[config.mk]
export PLATFORM = ihp-sg13g2
export DESIGN_NAME = rr_req_gnt_arbiter
export DESIGN_NICKNAME = d
export VERILOG_FILES = /design/src/rtl/rr_req_gnt_arbiter_pkg.sv /design/src/rtl/rr_priority_pick.sv /design/src/rtl/rr_req_gnt_arbiter.sv
export SDC_FILE = /design/constraint.sdc
export NUM_CORES = 1
export LEC_CHECK = 0
export BUFFER_PORTS_ARGS = -buffer_cell sg13g2_buf_2
export CAP_MARGIN = 5
export CORE_AREA = 20 20 87 90
export DETAILED_ROUTE_END_ITERATION = 6
export DIE_AREA = 0 0 107 110
export PLACE_DENSITY_LB_ADDON = 0.05
export SETUP_SLACK_MARGIN = 0.4
export SLEW_MARGIN = 20
export SYNTH_ARGS = -nofsm -noshare
export SYNTH_HDL_FRONTEND = slang
export SYNTH_SLANG_ARGS = --single-unit
[constraint.sdc]
create_clock -name clk_ip -period 1 [get_ports clk_ip]
set_input_delay 0.2 -clock clk_ip [delete_from_list [all_inputs] [get_ports clk_ip]]
set_output_delay 0.2 -clock clk_ip [all_outputs]
set_load 0.005 [all_outputs]
[src/rtl/rr_req_gnt_arbiter_pkg.sv]
// Shared types and constants for the round-robin request/grant arbiter.
package rr_arb_pkg;

  localparam int MAX_REQ   = 16;
  localparam int GAP_CNT_W = 4;

  typedef enum logic [1:0] {
    ST_IDLE  = 2'd0,
    ST_GRANT = 2'd1,
    ST_GAP   = 2'd2
  } arb_state_e;

endpackage

[src/rtl/rr_priority_pick.sv]
// Combinational round-robin pick: first set bit of eligible_i at or above rr_ptr_i, wrapping.
module rr_priority_pick #(
  parameter int NUM_REQ = 4,
  parameter int ID_W    = $clog2(NUM_REQ)
) (
  input  logic [NUM_REQ-1:0] eligible_i,
  input  logic [ID_W-1:0]    rr_ptr_i,
  output logic               valid_o,
  output logic [ID_W-1:0]    pick_o
);

  localparam logic [ID_W:0] NREQ_W = (ID_W+1)'(NUM_REQ);

  logic [NUM_REQ-1:0] rot_w;
  logic [ID_W-1:0]    enc_w;
  logic [ID_W:0]      sum_w;

  // Rotate so rr_ptr_i lands at bit 0; the pointer never reaches NUM_REQ, so one wrap suffices.
  always_comb begin
    rot_w = '0;
    for (int i = 0; i < NUM_REQ; i++) begin
      int j;
      j = i + int'(rr_ptr_i);
      if (j >= NUM_REQ) j = j - NUM_REQ;
      rot_w[i] = eligible_i[j];
    end
  end

  always_comb begin
    enc_w = '0;
    for (int i = NUM_REQ-1; i >= 0; i--) begin
      if (rot_w[i]) enc_w = ID_W'(i);
    end
  end

  always_comb begin
    sum_w = {1'b0, enc_w} + {1'b0, rr_ptr_i};
    if (sum_w >= NREQ_W) sum_w = sum_w - NREQ_W;
  end

  assign valid_o = |eligible_i;
  assign pick_o  = sum_w[ID_W-1:0];

endmodule

[src/rtl/rr_req_gnt_arbiter.sv]
// Round-robin arbiter with pulsed req/gnt handshake: latches request pulses as pending,
// answers with one-cycle one-hot grants separated by a fixed gnt-low gap.
module rr_req_gnt_arbiter
  import rr_arb_pkg::*;
#(
  parameter int NUM_REQ    = 4,
  parameter int GAP_CYCLES = 1,
  parameter int ID_W       = $clog2(NUM_REQ)
) (
  input  logic               clk_ip,
  input  logic               reset_ip,
  input  logic [NUM_REQ-1:0] req_ip,
  output logic [NUM_REQ-1:0] gnt_op,
  output logic [ID_W-1:0]    gnt_id_op,
  output logic               busy_op,
  output logic [NUM_REQ-1:0] pending_op,
  output logic               dup_req_op
);

  if (NUM_REQ < 2 || NUM_REQ > MAX_REQ) begin : g_bad_num_req
    $error("rr_req_gnt_arbiter: NUM_REQ out of range");
  end
  if (GAP_CYCLES < 1 || GAP_CYCLES > (1 << GAP_CNT_W) - 1) begin : g_bad_gap
    $error("rr_req_gnt_arbiter: GAP_CYCLES out of range");
  end

  localparam logic [GAP_CNT_W-1:0] GAP_LOAD = GAP_CNT_W'(GAP_CYCLES - 1);
  localparam logic [ID_W-1:0]      LAST_IDX = ID_W'(NUM_REQ - 1);

  arb_state_e             state_q, state_d;
  logic [NUM_REQ-1:0]     gnt_q, gnt_d;
  logic [ID_W-1:0]        gnt_id_q, gnt_id_d;
  logic [ID_W-1:0]        ptr_q, ptr_d;
  logic [GAP_CNT_W-1:0]   cnt_q, cnt_d;
  logic [NUM_REQ-1:0]     pend_q, pend_d;
  logic                   dup_q, dup_d;

  logic                   pick_vld;
  logic [ID_W-1:0]        pick_idx;
  logic [NUM_REQ-1:0]     pick_onehot;
  logic [ID_W-1:0]        pick_next_ptr;
  logic                   issue;

  // A request is eligible in its own arrival cycle, not only once latched.
  rr_priority_pick #(
    .NUM_REQ (NUM_REQ),
    .ID_W    (ID_W)
  ) u_pick (
    .eligible_i (pend_q | req_ip),
    .rr_ptr_i   (ptr_q),
    .valid_o    (pick_vld),
    .pick_o     (pick_idx)
  );

  assign pick_onehot   = NUM_REQ'(1) << pick_idx;
  assign pick_next_ptr = (pick_idx == LAST_IDX) ? '0 : pick_idx + 1'b1;

  always_comb begin
    state_d  = state_q;
    gnt_d    = '0;
    gnt_id_d = gnt_id_q;
    ptr_d    = ptr_q;
    cnt_d    = cnt_q;
    pend_d   = pend_q | req_ip;
    dup_d    = dup_q | (|(req_ip & pend_q));
    issue    = 1'b0;

    unique case (state_q)
      ST_IDLE: begin
        if (pick_vld) issue = 1'b1;
      end
      ST_GRANT: begin
        cnt_d   = GAP_LOAD;
        state_d = ST_GAP;
      end
      ST_GAP: begin
        if (cnt_q == '0) begin
          if (pick_vld) issue = 1'b1;
          else          state_d = ST_IDLE;
        end else begin
          cnt_d = cnt_q - 1'b1;
        end
      end
      default: state_d = ST_IDLE;
    endcase

    // The request consumed by this grant is the one seen now; a later pulse re-arms pending.
    if (issue) begin
      state_d  = ST_GRANT;
      gnt_d    = pick_onehot;
      gnt_id_d = pick_idx;
      ptr_d    = pick_next_ptr;
      pend_d   = pend_d & ~pick_onehot;
    end
  end

  always_ff @(posedge clk_ip) begin
    if (reset_ip) begin
      state_q  <= ST_IDLE;
      gnt_q    <= '0;
      gnt_id_q <= '0;
      ptr_q    <= '0;
      cnt_q    <= '0;
      pend_q   <= '0;
      dup_q    <= 1'b0;
    end else begin
      state_q  <= state_d;
      gnt_q    <= gnt_d;
      gnt_id_q <= gnt_id_d;
      ptr_q    <= ptr_d;
      cnt_q    <= cnt_d;
      pend_q   <= pend_d;
      dup_q    <= dup_d;
    end
  end

  assign gnt_op     = gnt_q;
  assign gnt_id_op  = gnt_id_q;
  assign busy_op    = (state_q == ST_GRANT) || (state_q == ST_GAP);
  assign pending_op = pend_q;
  assign dup_req_op = dup_q;

endmodule
[ihp-sg13g2_excerpts/config.mk]
# Excerpt of ihp-sg13g2/config.mk
# A value set with ?= is a default, which the design's own settings replace.
export DONT_USE_CELLS += \
sg13g2_lgcp_1 \
sg13g2_sighold \
sg13g2_slgcp_1 \
sg13g2_dfrbp_2
export IO_PLACER_V ?= Metal2
export IO_PLACER_H ?= Metal3
export MIN_ROUTING_LAYER    ?= Metal2
export MAX_ROUTING_LAYER    ?= Metal5
[ihp-sg13g2_excerpts/tech.lef]
# Excerpt of ihp-sg13g2/lef/sg13g2_tech.lef
LAYER Metal2
  TYPE ROUTING ;
  DIRECTION VERTICAL ;
  PITCH 0.48 ;
  WIDTH 0.20 ;
END Metal2
LAYER Metal3
  TYPE ROUTING ;
  DIRECTION HORIZONTAL ;
  PITCH 0.42 ;
  WIDTH 0.20 ;
END Metal3
LAYER Metal4
  TYPE ROUTING ;
  DIRECTION VERTICAL ;
  PITCH 0.48 ;
  WIDTH 0.20 ;
END Metal4
LAYER Metal5
  TYPE ROUTING ;
  DIRECTION HORIZONTAL ;
  PITCH 0.42 ;
  WIDTH 0.20 ;
END Metal5
# Excerpt of ihp-sg13g2/lef/sg13g2_stdcell.lef
SITE CoreSite
  CLASS CORE ;
  SIZE 0.48 BY 3.78 ;
END CoreSite
[ihp-sg13g2_excerpts/setRC.tcl]
# Excerpt of ihp-sg13g2/setRC.tcl
# kohm/um and pF/um, for estimates until the routed wires are extracted.
set_layer_rc -layer Metal2 -resistance 2.53519E-03 -capacitance 1.69121E-04
set_layer_rc -layer Metal3 -resistance 1.54329E-03 -capacitance 1.82832E-04
set_layer_rc -layer Metal4 -resistance 6.31424E-04 -capacitance 1.66454E-04
set_layer_rc -layer Metal5 -resistance 6.84051E-04 -capacitance 8.57431E-05
set_wire_rc -signal -resistance 2.07259E-03 -capacitance 1.73072E-04
set_wire_rc -clock -resistance 2.48603E-03 -capacitance 1.44812E-04
[ihp-sg13g2_excerpts/cells.lib]
/* Parts of the Liberty data used for synthesis and timing (excerpt, values as in the source). It
   holds, for a selection of cell families, the type with the most total area after synthesis (run
   1). It also covers part of the worst setup path after layout (run 1). Some of that path's arcs
   have their delay table, in full. Other cells, attributes and tables are omitted. */
/* ihp-sg13g2/lib/sg13g2_stdcell_typ_1p20V_25C.lib */
library (sg13g2_stdcell_typ_1p20V_25C) {
  delay_model : table_lookup;
  capacitive_load_unit (1,pf);
  leakage_power_unit : "1pW";
  time_unit : "1ns";
  voltage_unit : "1V";
  nom_temperature : 25;
  nom_voltage : 1.2;
  operating_conditions (sg13g2_stdcell_typ_1p20V_25C) {
    process : 1;
    temperature : 25;
    voltage : 1.2;
  }
  lu_table_template (TIMING_DELAY_7x7ds1) {
    variable_1 : input_net_transition;
    variable_2 : total_output_net_capacitance;
  }
  cell (sg13g2_a21oi_1) {
    area : 9.072;
    cell_leakage_power : 114.477;
    pin (Y) {
      direction : "output";
      function : "!((A1*A2)+B1)";
    }
    pin (A1) {
      direction : "input";
      capacitance : 0.00301392;
      rise_capacitance : 0.00298592;
      fall_capacitance : 0.00304192;
    }
    pin (A2) {
      direction : "input";
      capacitance : 0.00304949;
      rise_capacitance : 0.00309582;
      fall_capacitance : 0.00300316;
    }
    pin (B1) {
      direction : "input";
      capacitance : 0.00287829;
      rise_capacitance : 0.0029488;
      fall_capacitance : 0.00280779;
    }
  }
  cell (sg13g2_dfrbpq_1) {
    area : 48.9888;
    cell_leakage_power : 510.516;
    pin (Q) {
      direction : "output";
      function : "IQ";
    }
    pin (CLK) {
      direction : "input";
      capacitance : 0.00276968;
      rise_capacitance : 0.00296935;
      fall_capacitance : 0.00253673;
    }
    pin (D) {
      direction : "input";
      capacitance : 0.00141962;
      rise_capacitance : 0.00140953;
      fall_capacitance : 0.00142972;
    }
    pin (RESET_B) {
      direction : "input";
      capacitance : 0.00508666;
      rise_capacitance : 0.00509659;
      fall_capacitance : 0.00507838;
    }
    ff (IQ,IQN) {
      clear : "RESET_B'";
      clocked_on : "CLK";
      next_state : "D";
    }
  }
  cell (sg13g2_dfrbpq_2) {
    area : 50.8032;
    pin (Q) {
      direction : "output";
      function : "IQ";
      timing () {
        related_pin : "CLK";
        timing_sense : non_unate;
        timing_type : rising_edge;
        cell_fall (TIMING_DELAY_7x7ds1) {
          index_1 ("0.0186, 0.0966, 0.174, 0.3294, 0.6408, 1.263, 2.5074");
          index_2 ("0.001, 0.0468, 0.078, 0.1296, 0.216, 0.36, 0.6");
          values ( \
            "0.166796, 0.229169, 0.264228, 0.321604, 0.417295, 0.576601, 0.841756", \
            "0.204373, 0.266674, 0.301771, 0.359087, 0.454836, 0.614001, 0.879566", \
            "0.229688, 0.291984, 0.327085, 0.384473, 0.480137, 0.639458, 0.904642", \
            "0.266348, 0.328652, 0.363775, 0.42114, 0.516847, 0.676008, 0.941281", \
            "0.317347, 0.379652, 0.414753, 0.472102, 0.567793, 0.727, 0.992259", \
            "0.386113, 0.448498, 0.483598, 0.540978, 0.636648, 0.795895, 1.06114", \
            "0.47277, 0.535037, 0.570129, 0.627507, 0.723248, 0.882508, 1.14765" \
          );
        }
      }
    }
    pin (CLK) {
      direction : "input";
      capacitance : 0.00277906;
      rise_capacitance : 0.00297907;
      fall_capacitance : 0.00254571;
    }
    pin (D) {
      direction : "input";
      capacitance : 0.00142328;
      rise_capacitance : 0.00141333;
      fall_capacitance : 0.00143324;
    }
    pin (RESET_B) {
      direction : "input";
      capacitance : 0.00513072;
      rise_capacitance : 0.00514108;
      fall_capacitance : 0.00512209;
    }
    ff (IQ,IQN) {
      clear : "RESET_B'";
      clocked_on : "CLK";
      next_state : "D";
    }
  }
  cell (sg13g2_o21ai_1) {
    area : 9.072;
    cell_leakage_power : 126.64;
    pin (Y) {
      direction : "output";
      function : "!((A1+A2)*B1)";
      timing () {
        related_pin : "A2";
        timing_sense : negative_unate;
        timing_type : combinational;
        cell_rise (TIMING_DELAY_7x7ds1) {
          index_1 ("0.0186, 0.0966, 0.174, 0.3294, 0.6408, 1.263, 2.5074");
          index_2 ("0.001, 0.0234, 0.039, 0.0648, 0.108, 0.18, 0.3");
          values ( \
            "0.0584838, 0.216364, 0.323736, 0.501108, 0.797254, 1.29094, 2.11355", \
            "0.0878974, 0.251992, 0.359716, 0.537206, 0.834034, 1.32767, 2.1505", \
            "0.108542, 0.286795, 0.394957, 0.572486, 0.869307, 1.3633, 2.186", \
            "0.138326, 0.351492, 0.466028, 0.646014, 0.942668, 1.43697, 2.25916", \
            "0.182284, 0.454787, 0.590403, 0.787454, 1.09313, 1.58775, 2.4096", \
            "0.246029, 0.602823, 0.773941, 1.01491, 1.36082, 1.8818, 2.7062", \
            "0.341258, 0.812032, 1.03885, 1.34698, 1.78162, 2.39048, 3.28783" \
          );
        }
      }
    }
    pin (A1) {
      direction : "input";
      capacitance : 0.00337155;
      rise_capacitance : 0.00346418;
      fall_capacitance : 0.00327892;
    }
    pin (A2) {
      direction : "input";
      capacitance : 0.0033406;
      rise_capacitance : 0.00352754;
      fall_capacitance : 0.00315366;
    }
    pin (B1) {
      direction : "input";
      capacitance : 0.00320963;
      rise_capacitance : 0.00329962;
      fall_capacitance : 0.00311964;
    }
  }
  cell (sg13g2_or4_1) {
    area : 14.5152;
    pin (X) {
      direction : "output";
      function : "(A+B+C+D)";
      timing () {
        related_pin : "B";
        timing_sense : positive_unate;
        timing_type : combinational;
        cell_fall (TIMING_DELAY_7x7ds1) {
          index_1 ("0.0186, 0.0966, 0.174, 0.3294, 0.6408, 1.263, 2.5074");
          index_2 ("0.001, 0.0234, 0.039, 0.0648, 0.108, 0.18, 0.3");
          values ( \
            "0.181325, 0.268258, 0.309495, 0.371542, 0.469797, 0.630878, 0.897487", \
            "0.207851, 0.294941, 0.336359, 0.39829, 0.496781, 0.65741, 0.924235", \
            "0.227657, 0.315357, 0.35701, 0.419156, 0.517663, 0.678368, 0.945088", \
            "0.258387, 0.349032, 0.391333, 0.45422, 0.553224, 0.714335, 0.981001", \
            "0.302247, 0.398725, 0.442148, 0.507058, 0.606433, 0.768389, 1.03559", \
            "0.357029, 0.466293, 0.512459, 0.57855, 0.680087, 0.842298, 1.10993", \
            "0.432133, 0.563084, 0.615348, 0.686853, 0.790873, 0.955316, 1.22272" \
          );
        }
      }
    }
    pin (A) {
      direction : "input";
      capacitance : 0.00258785;
      rise_capacitance : 0.00260102;
      fall_capacitance : 0.00257468;
    }
    pin (B) {
      direction : "input";
      capacitance : 0.00249715;
      rise_capacitance : 0.00253225;
      fall_capacitance : 0.00246206;
    }
    pin (C) {
      direction : "input";
      capacitance : 0.00246439;
      rise_capacitance : 0.00251537;
      fall_capacitance : 0.00241342;
    }
    pin (D) {
      direction : "input";
      capacitance : 0.00238229;
      rise_capacitance : 0.00248657;
      fall_capacitance : 0.00227801;
    }
  }
}
# The excerpt's cells in the synthesized netlist (run 1)

Instances and area:

| library cell                  | count | area (µm²) |
|---|---|---|
| dfrbpq_1                      | 19    | 930.8 |
| a21oi_1                       | 18    | 163.3 |
| o21ai_1                       | 16    | 145.2 |
| or4_1                         | 3     | 43.5 |
| types not in the excerpt (28) | 94    | 923.3 |
| total                         | 150   | 2206.1 |

# Worst setup path after layout (run 1), arc by arc

Loads are pin plus wire capacitance. Wire resistance can move a delay away from a plain table lookup.

Path kind: register -> register
Launch clock arrival: 0.1920 ns

Arcs:

| library cell | pins     | edge in and out | input wire delay (ns) | input transition (ns) | fanout | load capacitance (pF) | arc delay (ns) |
|---|---|---|---|---|---|---|---|
| dfrbpq_2     | CLK -> Q | rise -> fall    | 0.0000                | 0.0559                | 2      | 0.0071                | 0.1931 |
| or4_1        | B -> X   | fall -> fall    | 0.0001                | 0.0254                | 2      | 0.0152                | 0.2387 |
| a221oi_1     | B1 -> Y  | fall -> rise    | 0.0003                | 0.0818                | 1      | 0.0089                | 0.1885 |
| buf_4        | A -> X   | rise -> rise    | 0.0001                | 0.1741                | 7      | 0.0465                | 0.1803 |
| o21ai_1      | B1 -> Y  | rise -> fall    | 0.0010                | 0.0657                | 1      | 0.0065                | 0.0692 |
| o21ai_1      | A2 -> Y  | fall -> rise    | 0.0001                | 0.0613                | 1      | 0.0058                | 0.1090 |
| a21oi_1      | A1 -> Y  | rise -> fall    | 0.0001                | 0.0954                | 1      | 0.0024                | 0.0752 |

Data arrival time: 1.2476 ns
Required time: 1.0865 ns
Path slack: -0.1611 ns

==> results of run 1 <==
metrics by stage:
stage	util, %	power [mW]	hold slack, ps	setup slack (ps)	setup TNS, ps
after global placement	65.72	1.653	287.4	-158.0	-1380
after detailed placement	65.72	1.667	312.3	-193.0	-1542
after CTS	72.45	2.031	198.4	-88.60	-660.6
final	77.06	2.091	193.8	-161.1	-1430
after global routing	77.06	2.196	181.8	-212.6	-2102
after floorplan	-	1.484	271.3	-14.87	-44.07
layout by cell type, fill, tap and decap left out, types with 2 or more instances in the layout:
cell type / count
sg13g2_nor4_2: 2
sg13g2_nor3_2: 2
sg13g2_buf_4: 2
sg13g2_dfrbpq_1: 10
sg13g2_or4_1: 3
sg13g2_a221oi_1: 3
sg13g2_nand2b_1: 4
sg13g2_and3_1: 2
sg13g2_nand2_1: 11
sg13g2_nand4_1: 2
sg13g2_o21ai_1: 16
sg13g2_a21oi_2: 5
sg13g2_nand2_2: 3
sg13g2_dfrbpq_2: 9
sg13g2_xor2_1: 2
sg13g2_inv_1: 4
sg13g2_or2_2: 2
sg13g2_nor2_2: 10
sg13g2_nor3_1: 6
sg13g2_buf_8: 8
sg13g2_buf_1: 62
sg13g2_and2_1: 2
sg13g2_or2_1: 4
sg13g2_a21o_1: 3
sg13g2_a21oi_1: 13
sg13g2_nor2_1: 7
sg13g2_buf_2: 31
sg13g2_nand3_1: 5
sg13g2_a22oi_1: 5
sg13g2_tiehi: 19
worst max-delay path: cells and delay by family, from the launching register on:
kind,cells,cell delay [ps]
AND/OR/NAND/NOR,1,240
flip-flops,1,190
AO/OA/AOI/OAI,4,450
buffers and inverters,1,180
area by class of cell:
| cell class | count | area (sq um) |
|---|---|---|
| clock inverters | 1 | 5.443 |
| multi-input cells | 119 | 1241 |
| flip-flops and latches | 19 | 947.1 |
| tie cells | 19 | 137.9 |
| inverters | 4 | 23.59 |
| clock buffers | 7 | 59.88 |
| repair buffers | 96 | 889.1 |
| fillers | 187 | 983.4 |
final timing paths:
check | start | endpoint | slack (ps)
min reg2reg | gnt_id_op[0]$_SDFFE_PP0P_ | gnt_id_op[0]$_SDFFE_PP0P_ | 380
min | reset_ip | ptr_q[0]$_SDFFE_PP0P_ | 190
max reg2reg | cnt_q[1]$_SDFFE_PP0P_ | ptr_q[0]$_SDFFE_PP0P_ | -160
max | cnt_q[1]$_SDFFE_PP0P_ | ptr_q[0]$_SDFFE_PP0P_ | -160
logic make-up (layout without fill, tap and decap cells):
logic type,after synthesis,in the layout,synth area share (%)
other cells,1,19,0.3290
compound gates,45,45,20.14
xor+xnor,2,2,1.316
buf+inv,11,108,4.770
mux,1,1,0.8224
flops,19,19,42.19
simple gates,71,71,30.43
where the power goes:
group / switching (mW) / internal, mW
clock network: 0.183 / 0.125
logic: 0.312 / 0.304
registers: 0.0429 / 1.12
flip-flops by register name, summed over array words and instances (netlist names):
signal,flops
pending_op,4
gnt_id_op,2
dup_req_op,1
cnt_q,4
state_q,2
gnt_op,4
ptr_q,2
repair_timing:
item	4_1_cts	5_1_grt
gates cloned	0	0
gates resized for setup	20	16
setup buffers	13	16
pin swaps	20	15
setup endpoints to repair	31	31
layer usage:
metal / routed length (um) / vias up
Metal5: 0 / -
Metal4: 421 / 0
Metal3: 2192 / 72
Metal2: 2811 / 653
Metal1: - / 758
==> flow_results.org, run 1 <==
** Status
- The flow ran to the end, but the final reports show violations.
- The checks that failed: negative setup slack.

** Layout
- Summing all non-filler instances in the final layout gives an area of 3304 sq um.
- Synthesis-to-layout area growth :: 49.75%
- Cells with a size suffix above 1 make up 29.06% of the layout.
- Post-route insts no fill :: 265
- Final #Nets :: 270
- Number of diodes :: 0

** Timing
- Setup repair after global routing could not meet its margin everywhere.
- Transition time at the pin with the least slew margin :: 194.6 ps
- After layout, the worst path uses 116.1% of the clock period.
- Across all setup checks in the final design, the least slack found is -161.1 ps.
- Setup violations, final :: 12
- Worst clock skew :: 11.04 ps
- Derived from the worst setup path, the maximum achievable clock frequency is 861.3 MHz.
- Final-report hold violation count :: 0
- The max-slew violation count is 0.
- The max-fanout violation count came to 0.
- Time the worst path needs with I/O delays and setup :: 1161 ps
- Slew margin rel. :: 92.24%

** CTS
- Clk slew on worst S/H paths :: 60 ps
- For this design, the CTS-stage hold fixing added 0 buffers.
- H-tree depth reported by CTS :: 2
- Insertion delay to the later sink of the worst-skew pair :: 200 ps
- Maximum clock insertion buffer count :: 2
- TritonCTS built the clock tree.
- Clock buffer count from CTS :: 5
- CTS placed an instance of sg13g2_buf_2 at the clock tree root.
- Clock sink count :: 19

** Flow run
- Count of max-cap constraint violations :: 0

** Routing
- For this block, the initial DRC count from the detailed router was 131.
- For this run, design rule violations remaining after detail routing come to 0.
- Using the TritonRoute via totals, the vias-per-cell ratio works out to 5.596.
- The first detailed-routing pass ran for 4 iterations.
- After detailed routing, the total wire length is 5425 um.
- The detailed router placed 1483 vias in this run.
- WL/cell :: 20.47 um
- Number of antenna-violating nets in the routed design :: 0

** Power and ir drop
- Max VDD drop :: 9.208 mV
- Leakage power total :: 85.94 nW
- Power density over the cells :: 632.8 nW/um^2

** Global routing
- First-pass GRT wire length :: 8222 um
- Global routing usage on Metal3 :: 9.172%
- Largest net degree at the start of global routing :: 9
- Number of global-route vias before repair :: 1394
- Metal2 Use GR :: 16.77%
- The initial antenna violation count came to 0.
- The global routing stage identified its most utilized layer as Metal2.
- Overall overflow remaining after global route :: 0
- For this run, global-route usage on Metal4 was measured as 0.2408%.
- Overall routing resource usage :: 6.348%

** Placement
- Placed cells :: 228
- Detailed placement ended at an HPWL of 3840 um.
- In this run the tool buffered the top-level ports with 17 buffer cells.
- Weighted congestion at the end of routability-driven global placement :: 0.4637
- Area after DPL :: 2818 sq um

** Synthesis
- Mapped Avg Cell Area :: 14.71 sq um
- The most common cell in the synthesized netlist is sg13g2_dfrbpq_1.
- Summed over its instances, the top area cell type makes up 42.19% of the synthesized netlist area.
- Cells taking the most area after synthesis :: sg13g2_dfrbpq_1 42%, sg13g2_a21oi_1 7.4%, sg13g2_o21ai_1 6.6%
- Commonest register cell after synthesis :: sg13g2_dfrbpq_1
- Count of distinct cell types in the synthesized netlist :: 32
- Synthesis handed over a netlist of 150 instances.
- Most common library cells after synthesis :: 19 x sg13g2_dfrbpq_1, 18 x sg13g2_a21oi_1, 16 x sg13g2_o21ai_1
- Synth Cell Area :: 2206 sq um
- Synth Register Bits :: 19
- After synthesis, flip-flops and latches occupy 42.19% of the total area.
- The largest total area in the synthesized netlist belongs to sg13g2_dfrbpq_1.
- For this run, the number of Yosys warnings is 1.

** Floorplanning
- From bottom edge to top edge, the die measures 110 um.
- The flow inserted 0 tap cells.
- Die X-Extent :: 107 um
- Total die area :: 11770 sq um
- Starting density of the core :: 51.46%
- In this run the core area contains 17 standard-cell rows.
- Boundary Pins :: 18
- After floorplanning, the core was sized to cover 4287 sq um.

** Worst setup path
- Delay of the slowest cell on the worst path :: 240 ps
- Element type at the critical path start :: flop
- The worst register-to-register path has a depth of 6.
- Cell occurring most often along the worst timing path :: sg13g2_o21ai_1
- Master of the slowest instance on the critical path :: sg13g2_or4_1
- Along the worst path, the maximum fanout reaches 7.
- The worst setup path is captured at a flop.
- The critical path is of the reg2reg type.
- Data arrival at the endpoint of the critical path :: 1250 ps
- STA puts the critical path data required time at 1090 ps.
- CP Cell Sequence :: or4_1, a221oi_1, buf_4, o21ai_1, o21ai_1, a21oi_1

** Hold path
- The worst hold path belongs to the class in2reg.
- Along the worst hold path, the cell count comes to 2.
Note: power is estimated with default switching activity, not from simulation.
==> run 2: changes to the inputs <==
==> constraint.sdc (replaced) <==
create_clock -name clk_ip -period 1 [get_ports clk_ip]
set_input_delay 0.05 -clock clk_ip [delete_from_list [all_inputs] [get_ports clk_ip]]
set_output_delay 0.05 -clock clk_ip [all_outputs]
set_load 0.005 [all_outputs]
==> run 2 against run 1 <==
Net effect:
- the run still ends with negative setup slack unresolved
- final cell count down 4.2%
- clock skew about the same
- sequential cell count unchanged
- largest power group unchanged
- sequential power about the same
==> flow_results.org, run 2 (synthesized netlist as in run 1, its figures left out) <==
** CTS
- Clk slew on worst S/H paths :: 60 ps (about the same)
- Clock sink count :: 19 (unchanged)
- The latest clock arrival within the worst-skew pair was 190 ps (about the same).
- The number of buffers inserted during clock tree synthesis came to 5 (unchanged).
- Maximum clock insertion buffer count :: 2 (unchanged)
- Root Buffer Master :: sg13g2_buf_2
- TritonCTS built the clock tree.
- H-tree depth reported by CTS :: 2 (unchanged)

** Status
- Run status :: finished, violations left
- Violations in the final reports :: negative setup slack

** Worst setup path
- The data arrival time of the critical path came to 1200 ps (-50 ps).
- In this run the critical register-to-register path is captured at pending_op[3]$_SDFF_PP0_.
- The worst setup slack for register-to-register paths came to -130 ps (+30 ps).
- Element type at the critical path start :: flop
- CP max FO :: 4 (-3)
- Data required time of the critical path :: 1080 ps (about the same)
- Depth of the worst register-to-register path :: 7 (+1)
- Crit path capture type :: flop
- Startpoint of the worst register-to-register path :: pending_op[2]$_SDFF_PP0_
- The worst setup path is of the reg2reg kind.

** Floorplanning
- Rows :: 17 (unchanged)
- The die height was 110 um (unchanged).
- Tap Cells :: 0 (unchanged)
- The area of the die came to 11770 sq um (unchanged).
- The width of the die is 107 um (unchanged).
- The initial cell density of the core came to 51.46% (unchanged).
- The top-level port count was 18 (unchanged).
- The core box area came to 4287 sq um (unchanged).

** Timing
- The worst slack on hold paths came to 45.33 ps (-148.4 ps).
- The worst-case clock skew was 10.54 ps (-0.4992 ps).
- The share of the cycle needed by the critical path after routing is 112.7% (-3.4 points).
- Slew margin rel. :: 92.33% (about the same)
- The transition time at the pin with the least slew margin is 192.4 ps (-2.194 ps).
- Max Fclk :: 887.5 MHz (+3.0%)
- Pins over their slew limit :: 0 (unchanged)
- The least setup slack across all paths after layout came to -126.8 ps (+34.33 ps).
- The number of setup violations in the final report came to 11 (-1).
- The max-fanout violation count was 0 (unchanged).
- Setup repair after global routing could not meet its margin everywhere.
- The final critical delay including setup and external delays is 1127 ps (-34.33 ps).
- The final setup TNS is -905.4 ps (+524.6 ps).
- The total count of hold-check failures in the final report is 0 (unchanged).

** Global routing
- The remaining global-route overflow came to 0 (unchanged).
- The via count of the first global-routing pass was 1284 (-7.9%).
- Largest net degree at the start of global routing :: 8 (-1)
- Overall routing resource usage :: 5.946% (-0.40 points)
- The first-pass GRT wire length was 7754 um (-5.7%).
- Antenna violations before repair :: 0 (unchanged)

** Layout
- Post-layout utilization of the core :: 75.71% (-1.4 points)
- Design area :: 3246 sq um (-1.8%)
- Most frequent standard cell in the layout excluding fill and tap cells :: sg13g2_buf_1
- The total of fill cells in the finished design came to 188 (+0.53%).
- Proportion of layout cells with a drive suffix above 1 :: 33.46% (+4.4 points)
- The top cell types in the final layout, fill and taps aside, are 49 x sg13g2_buf_1, 36 x sg13g2_buf_2, 19 x sg13g2_tiehi.
- Multi-input logic area :: 1288 sq um (+3.8%)
- Relative to the synthesized area, the layout overhead comes to 47.12%.
- Final #Nets :: 259 (-4.1%)
- The count of antenna diodes in the layout was 0 (unchanged).
- The number of standard cells in the final layout excluding fillers was 254 (-4.2%).
- The register cell area after layout came to 943.5 sq um (-0.38%).

** Routing
- The detailed-route wire length was 5104 um (-5.9%).
- The number of nets with antenna violations after detailed routing was 0 (unchanged).
- The count of TritonRoute iterations in the first routing pass is 4 (unchanged).
- The vias per cell is 5.579 (-0.31%).
- The total number of vias was 1417 (-4.5%).
- Detailed router's first-iteration violation count :: 97 (-26%)
- WL/cell :: 20.09 um (-1.8%)
- Number of remaining DRC errors :: 0 (unchanged)

** Power and ir drop
- The power density over the cells came to 631.8 nW/um^2 (-0.16%).
- Design Power :: 2.051 mW (-1.9%)
- Max VDD drop :: 4.780 mV (-48%)
- Leakage power total :: 89.71 nW (+4.4%)

** Hold path
- The path class of the tightest hold or removal check is in2reg.
- The hold path depth came to 2 (unchanged).
- For hold timing, the worst endpoint is state_q[1]$_SDFFE_PP0P_.
- Hold path start :: reset_ip

** Placement
- The number of cells in the design after placement was 222 (-2.6%).
- The total half-perimeter wirelength after legalization and detailed placement was 3754 um (-2.2%).
- Placement Setup Slack :: -103.4 ps (+89.59 ps)
- The quantity of I/O buffers inserted on ports was 17 (unchanged).
- Area after DPL :: 2780 sq um (-1.4%)
- Weighted congestion at the end of routability-driven global placement :: 0.4646 (+0.19%)

** Flow run
- Count of max-cap constraint violations :: 0 (unchanged)
## run 2: changes by cell type in the layout (fill, tap and decap cells not counted), sizes merged
cell / delta
buf: -11
## run 2: area by class of cell
class | instances | area share, %
Timing Repair Buffer | 85 | 24.26
Inverter | 4 | 0.7267
Sequential cell | 19 | 29.07
Multi-Input combinational cell | 119 | 39.69
Clock inverter | 1 | 0.1677
Clock buffer | 7 | 1.845
Tie cell | 19 | 4.248
## run 2: critical path: stages (launching register included)
cell	delay, ps
sg13g2_dfrbpq_2	220
sg13g2_buf_2	90
sg13g2_nor2_2	100
sg13g2_nor2_2	60
sg13g2_o21ai_1	180
sg13g2_buf_1	120
sg13g2_and4_1	170
sg13g2_a21oi_1	80
## run 2: worst max-delay path by stage
stage | cells after the start | endpoint | slack (ps) | startpoint
finish | 7 | pending_op[3]$_SDFF_PP0_ | -130 | pending_op[2]$_SDFF_PP0_
global route | 5 | gnt_op[3]$_SDFF_PP0_ | -200 | pending_op[0]$_SDFF_PP0_
CTS | 5 | gnt_op[3]$_SDFF_PP0_ | -120 | pending_op[0]$_SDFF_PP0_
detailed placement | 6 | gnt_op[1]$_SDFF_PP0_ | -100 | pending_op[3]$_SDFF_PP0_
global placement | 6 | gnt_op[1]$_SDFF_PP0_ | -80 | pending_op[3]$_SDFF_PP0_
floorplan | 6 | gnt_op[0]$_SDFF_PP0_ | -10 | cnt_q[0]$_SDFFE_PP0P_
## run 2: where the power goes
group | switching (mW) | internal [mW]
sequential | 0.0410 | 1.12
clock | 0.172 | 0.125
combinational | 0.307 | 0.284
total | 0.520 | 1.53
## run 2: routing by layer
layer | vias up | routed length [um] | global-route usage [%]
Metal1 | 737 | - | -
Metal2 | 615 | 2704 | 15.53
Metal3 | 65 | 2125 | 8.854
Metal4 | 0 | 274 | 0.08026
Metal5 | - | 0 | 0
## run 2: timing repair
action                     4_1_cts  5_1_grt
setup endpoints to repair       23       23
gates resized for setup         23       21
hold buffers                     0        0
hold endpoints to repair         0        0
pin swaps                       19       26
setup buffers                   10       14
==> run 3: changes to the inputs <==
Settings changed: CORE_AREA 20 20 87 90 to 20 20 83 86, DIE_AREA 0 0 107 110 to 0 0 103 106, SYNTH_HIERARCHICAL from default to 1.
==> run 3 against run 2 <==
Net effect:
- sequential cell count is the same
- via count shrank 30%
- first-iteration DRC count shrank 45%
- die area shrank 7.2%
- routed wire length shrank 26%
- critical path depth grew 2
- combinational power shrank 8.1%
- synthesized cell count shrank 31%
- the flow still finishes with violations (negative setup slack)
- final area shrank 18%
- largest cell class is now flip-flops and latches
- non-clock buffer count shrank 20
==> flow_results.org, run 3 <==
** Routing
- Metal2 wire length :: 2166 um (-20%)
- WL/cell :: 19.53 um (-2.8%)
- The detailed-route wire length is 3770 um (-26%).
- The remaining routing DRC violations came to 0 (unchanged).
- The Metal3 routed wirelength is 1482 um (-30%).
- The number of nets with antenna violations after detailed routing is 0 (unchanged).
- Detailed router's first-iteration violation count :: 53 (-45%)
- The vias per cell was 5.114 (-8.3%).
- Wire length on Metal4 :: 121 um (-56%)
- The count of TritonRoute iterations in the first routing pass came to 4 (unchanged).
- Vias after detailed routing :: 987 (-30%)

** Layout
- Proportion of layout cells with a drive suffix above 1 :: 32.64% (-0.82 points)
- The library cell used most frequently in the layout, excluding fill and tap cells, is sg13g2_buf_2.
- The library cells used most frequently in the layout, excluding fill and tap cells, are 35 x sg13g2_buf_2, 31 x sg13g2_buf_1, 19 x sg13g2_tiehi.
- Synthesis-to-layout area growth :: 47.18% (about the same)
- The final design area excluding fillers was 2649 sq um (-18%).
- Final #Nets :: 198 (-24%)
- The count of antenna diodes in the layout came to 0 (unchanged).

** Worst setup path
- First element of the critical path :: pending_op[2]$_SDFF_PP0_
- The setup path with the least slack is of type reg2reg.
- Walking the worst path, the cells encountered are or2_1, buf_2, or3_2, nand3_1, nand2_2, buf_2, nand2_1, or2_1, and3_1.
- Delay of the slowest cell on the worst path :: 190 ps (-30 ps)
- The worst register-to-register path begins at pending_op[2]$_SDFF_PP0_.
- The highest net fanout along the worst path is 4 (unchanged).
- Master of the slowest instance on the critical path :: sg13g2_dfrbpq_1
- The data arrival time of the critical path is 1270 ps (+70 ps).
- Crit path capture type :: flop
- Element type at the critical path start :: flop
- The data required time at the worst endpoint came to 1070 ps (about the same).

** Synthesis
- Synth Warn # :: 4 (+3)
- The fraction of the yosys area taken by sequential cells came to 51.72% (+9.5 points).
- The post-synthesis cell count is 104 (-31%).
- The portion of synthesized cell area occupied by the leading cell type came to 51.72% (+9.5 points).
- The synthesized area divided by synthesized cell count was 17.31 sq um (+18%).
- Synth Register Bits :: 19 (unchanged)
- Synth Cell Area :: 1800 sq um (-18%)
- Count of distinct cell types in the synthesized netlist :: 33 (+3.1%)
- The synthesized design spends more area on one cell type than any other, namely sg13g2_dfrbpq_1.
- Cells taking the most area after synthesis :: sg13g2_dfrbpq_1 52%, sg13g2_a21oi_1 4.5%, sg13g2_or2_1 4.0%
- Commonest register cell after synthesis :: sg13g2_dfrbpq_1
- By instance count, the leading cell after synthesis is sg13g2_dfrbpq_1.
- Most common library cells after synthesis :: 19 x sg13g2_dfrbpq_1, 9 x sg13g2_a21oi_1, 8 x sg13g2_or2_1

** Global routing
- The largest net degree at the start of global routing was 9 (+1).
- The via count of the first global-routing pass was 970 (-24%).
- Overall overflow remaining after global route :: 0 (unchanged)
- In this run the most used layer during global routing was Metal2.
- Metal4 layer usage reported by global route :: 0% (-0.080 points)
- The Metal3 global-route usage was 7.242% (-1.6 points).
- Antenna violations before repair :: 0 (unchanged)
- First-pass GRT wire length :: 5954 um (-23%)
- Overall routing resource usage :: 5.105% (-0.84 points)
- The Metal2 layer usage reported by global route came to 14.25% (-1.3 points).

** CTS
- Clock buffer count from CTS :: 5 (unchanged)
- The tree is rooted in a sg13g2_buf_2.
- Number of hold buffers added after CTS :: 0 (unchanged)
- The TritonCTS sink count came to 19 (unchanged).
- The clock-pin slew of the registers on the worst-case setup and hold paths came to 70 ps (about the same).
- The depth of the CTS H-tree was 2 (unchanged).
- The latest clock arrival within the worst-skew pair was 200 ps (about the same).
- The maximum count of clock buffers along a single path came to 2 (unchanged).
- CTS tree :: built

** Timing
- The final setup TNS came to -2160 ps (-1254 ps).
- The final critical delay including setup and external delays was 1200 ps (+73.20 ps).
- The transition time at the pin with the least slew margin came to 140.7 ps (-51.66 ps).
- The share of the cycle needed by the critical path after routing came to 120.0% (+7.3 points).
- Worst clock skew :: 8.242 ps (-2.296 ps)
- Pins over their slew limit :: 0 (unchanged)
- The number of setup violations in the final report came to 13 (+2).
- The least setup slack across all paths after layout was -200.0 ps (-73.20 ps).
- The maximum clock frequency was 833.4 MHz (-6.1%).
- Slew margin rel. :: 94.39% (+2.1 points)
- Unrepaired setup endpoints after global routing :: yes
- The total count of hold-check failures in the final report was 0 (unchanged).
- Pins over their fanout limit :: 0 (unchanged)

** Power and ir drop
- Power density over the cells :: 761.2 nW/um^2 (+20%)
- The leakage component of the power was 87.47 nW (-2.5%).
- The worst voltage drop across the vdd grid came to 13.15 mV (+180%).

** Hold path
- HP Class :: in2reg
- In this run the most critical hold path is launched from reset_ip.

** Floorplanning
- The well-tap cell count was 0 (unchanged).
- The width of the die came to 103 um (-3.7%).
- Rows :: 16 (-1)
- CORE AREA :: 3774 sq um (-12%)
- Boundary Pins :: 18 (unchanged)
- The die height is 106 um (-3.6%).
- The area of the die came to 10920 sq um (-7.2%).
- The initial cell density of the core is 47.69% (-3.8 points).

** Placement
- The final estimated routing congestion in global placement was 0.4733 (+1.9%).
- Port-buffer cells :: 17 (unchanged)
- The total placed instance area was 2332 sq um (-16%).
- Half-perimeter wire length after placement :: 2643 um (-30%)

** Flow run
- Count of max-cap constraint violations :: 0 (unchanged)

** Status
- The run finished, with violations left.
- The final reports fail on negative setup slack.
-- run 3: cell type report --
| type | instances | area [sq um] |
|---|---|---|
| sequential | 19 | 939.9 |
| timing repair buffer | 65 | 624.2 |
| clock buffer | 7 | 59.88 |
| inverter | 7 | 47.17 |
| multi-input combinational | 75 | 834.6 |
| clock inverter | 1 | 5.443 |
| fill | 186 | 1125 |
| tie | 19 | 137.9 |
-- run 3: where the power goes --
group	internal [mW]	switching, mW	total [mW]
Clock	0.125	0.172	0.297
Combinational	0.297	0.246	0.543
Sequential	1.14	0.0330	1.18
Total	1.57	0.450	2.02
-- run 3: final timing paths --
path | depth (start not counted) | slack, ps | endpoint
max | 9 | -200 | pending_op[3]$_SDFF_PP0_
min | 2 | 60 | ptr_q[0]$_SDFFE_PP0P_
max reg2reg | 9 | -200 | pending_op[3]$_SDFF_PP0_
min reg2reg | 2 | 320 | dup_req_op$_SDFF_PP0_
-- run 3: repair_timing --
action	4_1_cts	5_1_grt
pin swaps	9	18
setup buffers	11	5
endpoints found under the setup margin	24	24
resized for setup	10	17
-- run 3: layer usage --
layer,up-vias,share of wire (%)
Metal3,19,39
Metal1,533,-
Metal4,0,3.2
Metal2,435,57
Metal5,-,0
-- run 3: critical path, delay by kind of cell (launching register included) --
kind / cells / cell delay [ps]
buffers and inverters: 2 / 190
DFF: 1 / 190
and+or+nand+nor: 7 / 710
-- run 3: cell families after synthesis --
family                 Yosys count  synth area share [%]
AND/OR/NAND/NOR                 49                 27.62
AO/OA/AOI/OAI                   22                 12.60
flip-flops                      19                 51.72
buffers and inverters            9                 3.831
multiplexers                     3                 3.024
XOR/XNOR                         1                0.8065
other                            1                0.4032
-- run 3: per-stage QoR --
step                      setup WS (ps)  power, mW  utilization, %  hold WS (ps)  std cells
final                            -200.0      2.016           70.19         56.85        193
after floorplan                  -244.3      1.435               -         102.7        122
after detailed placement         -189.9      1.642           61.78         264.7        169
after global placement           -158.6      1.627           61.78         258.0        169
after CTS                        -196.4      1.963           67.07         48.24        188
after global routing             -305.6      2.121           70.19         33.70        193
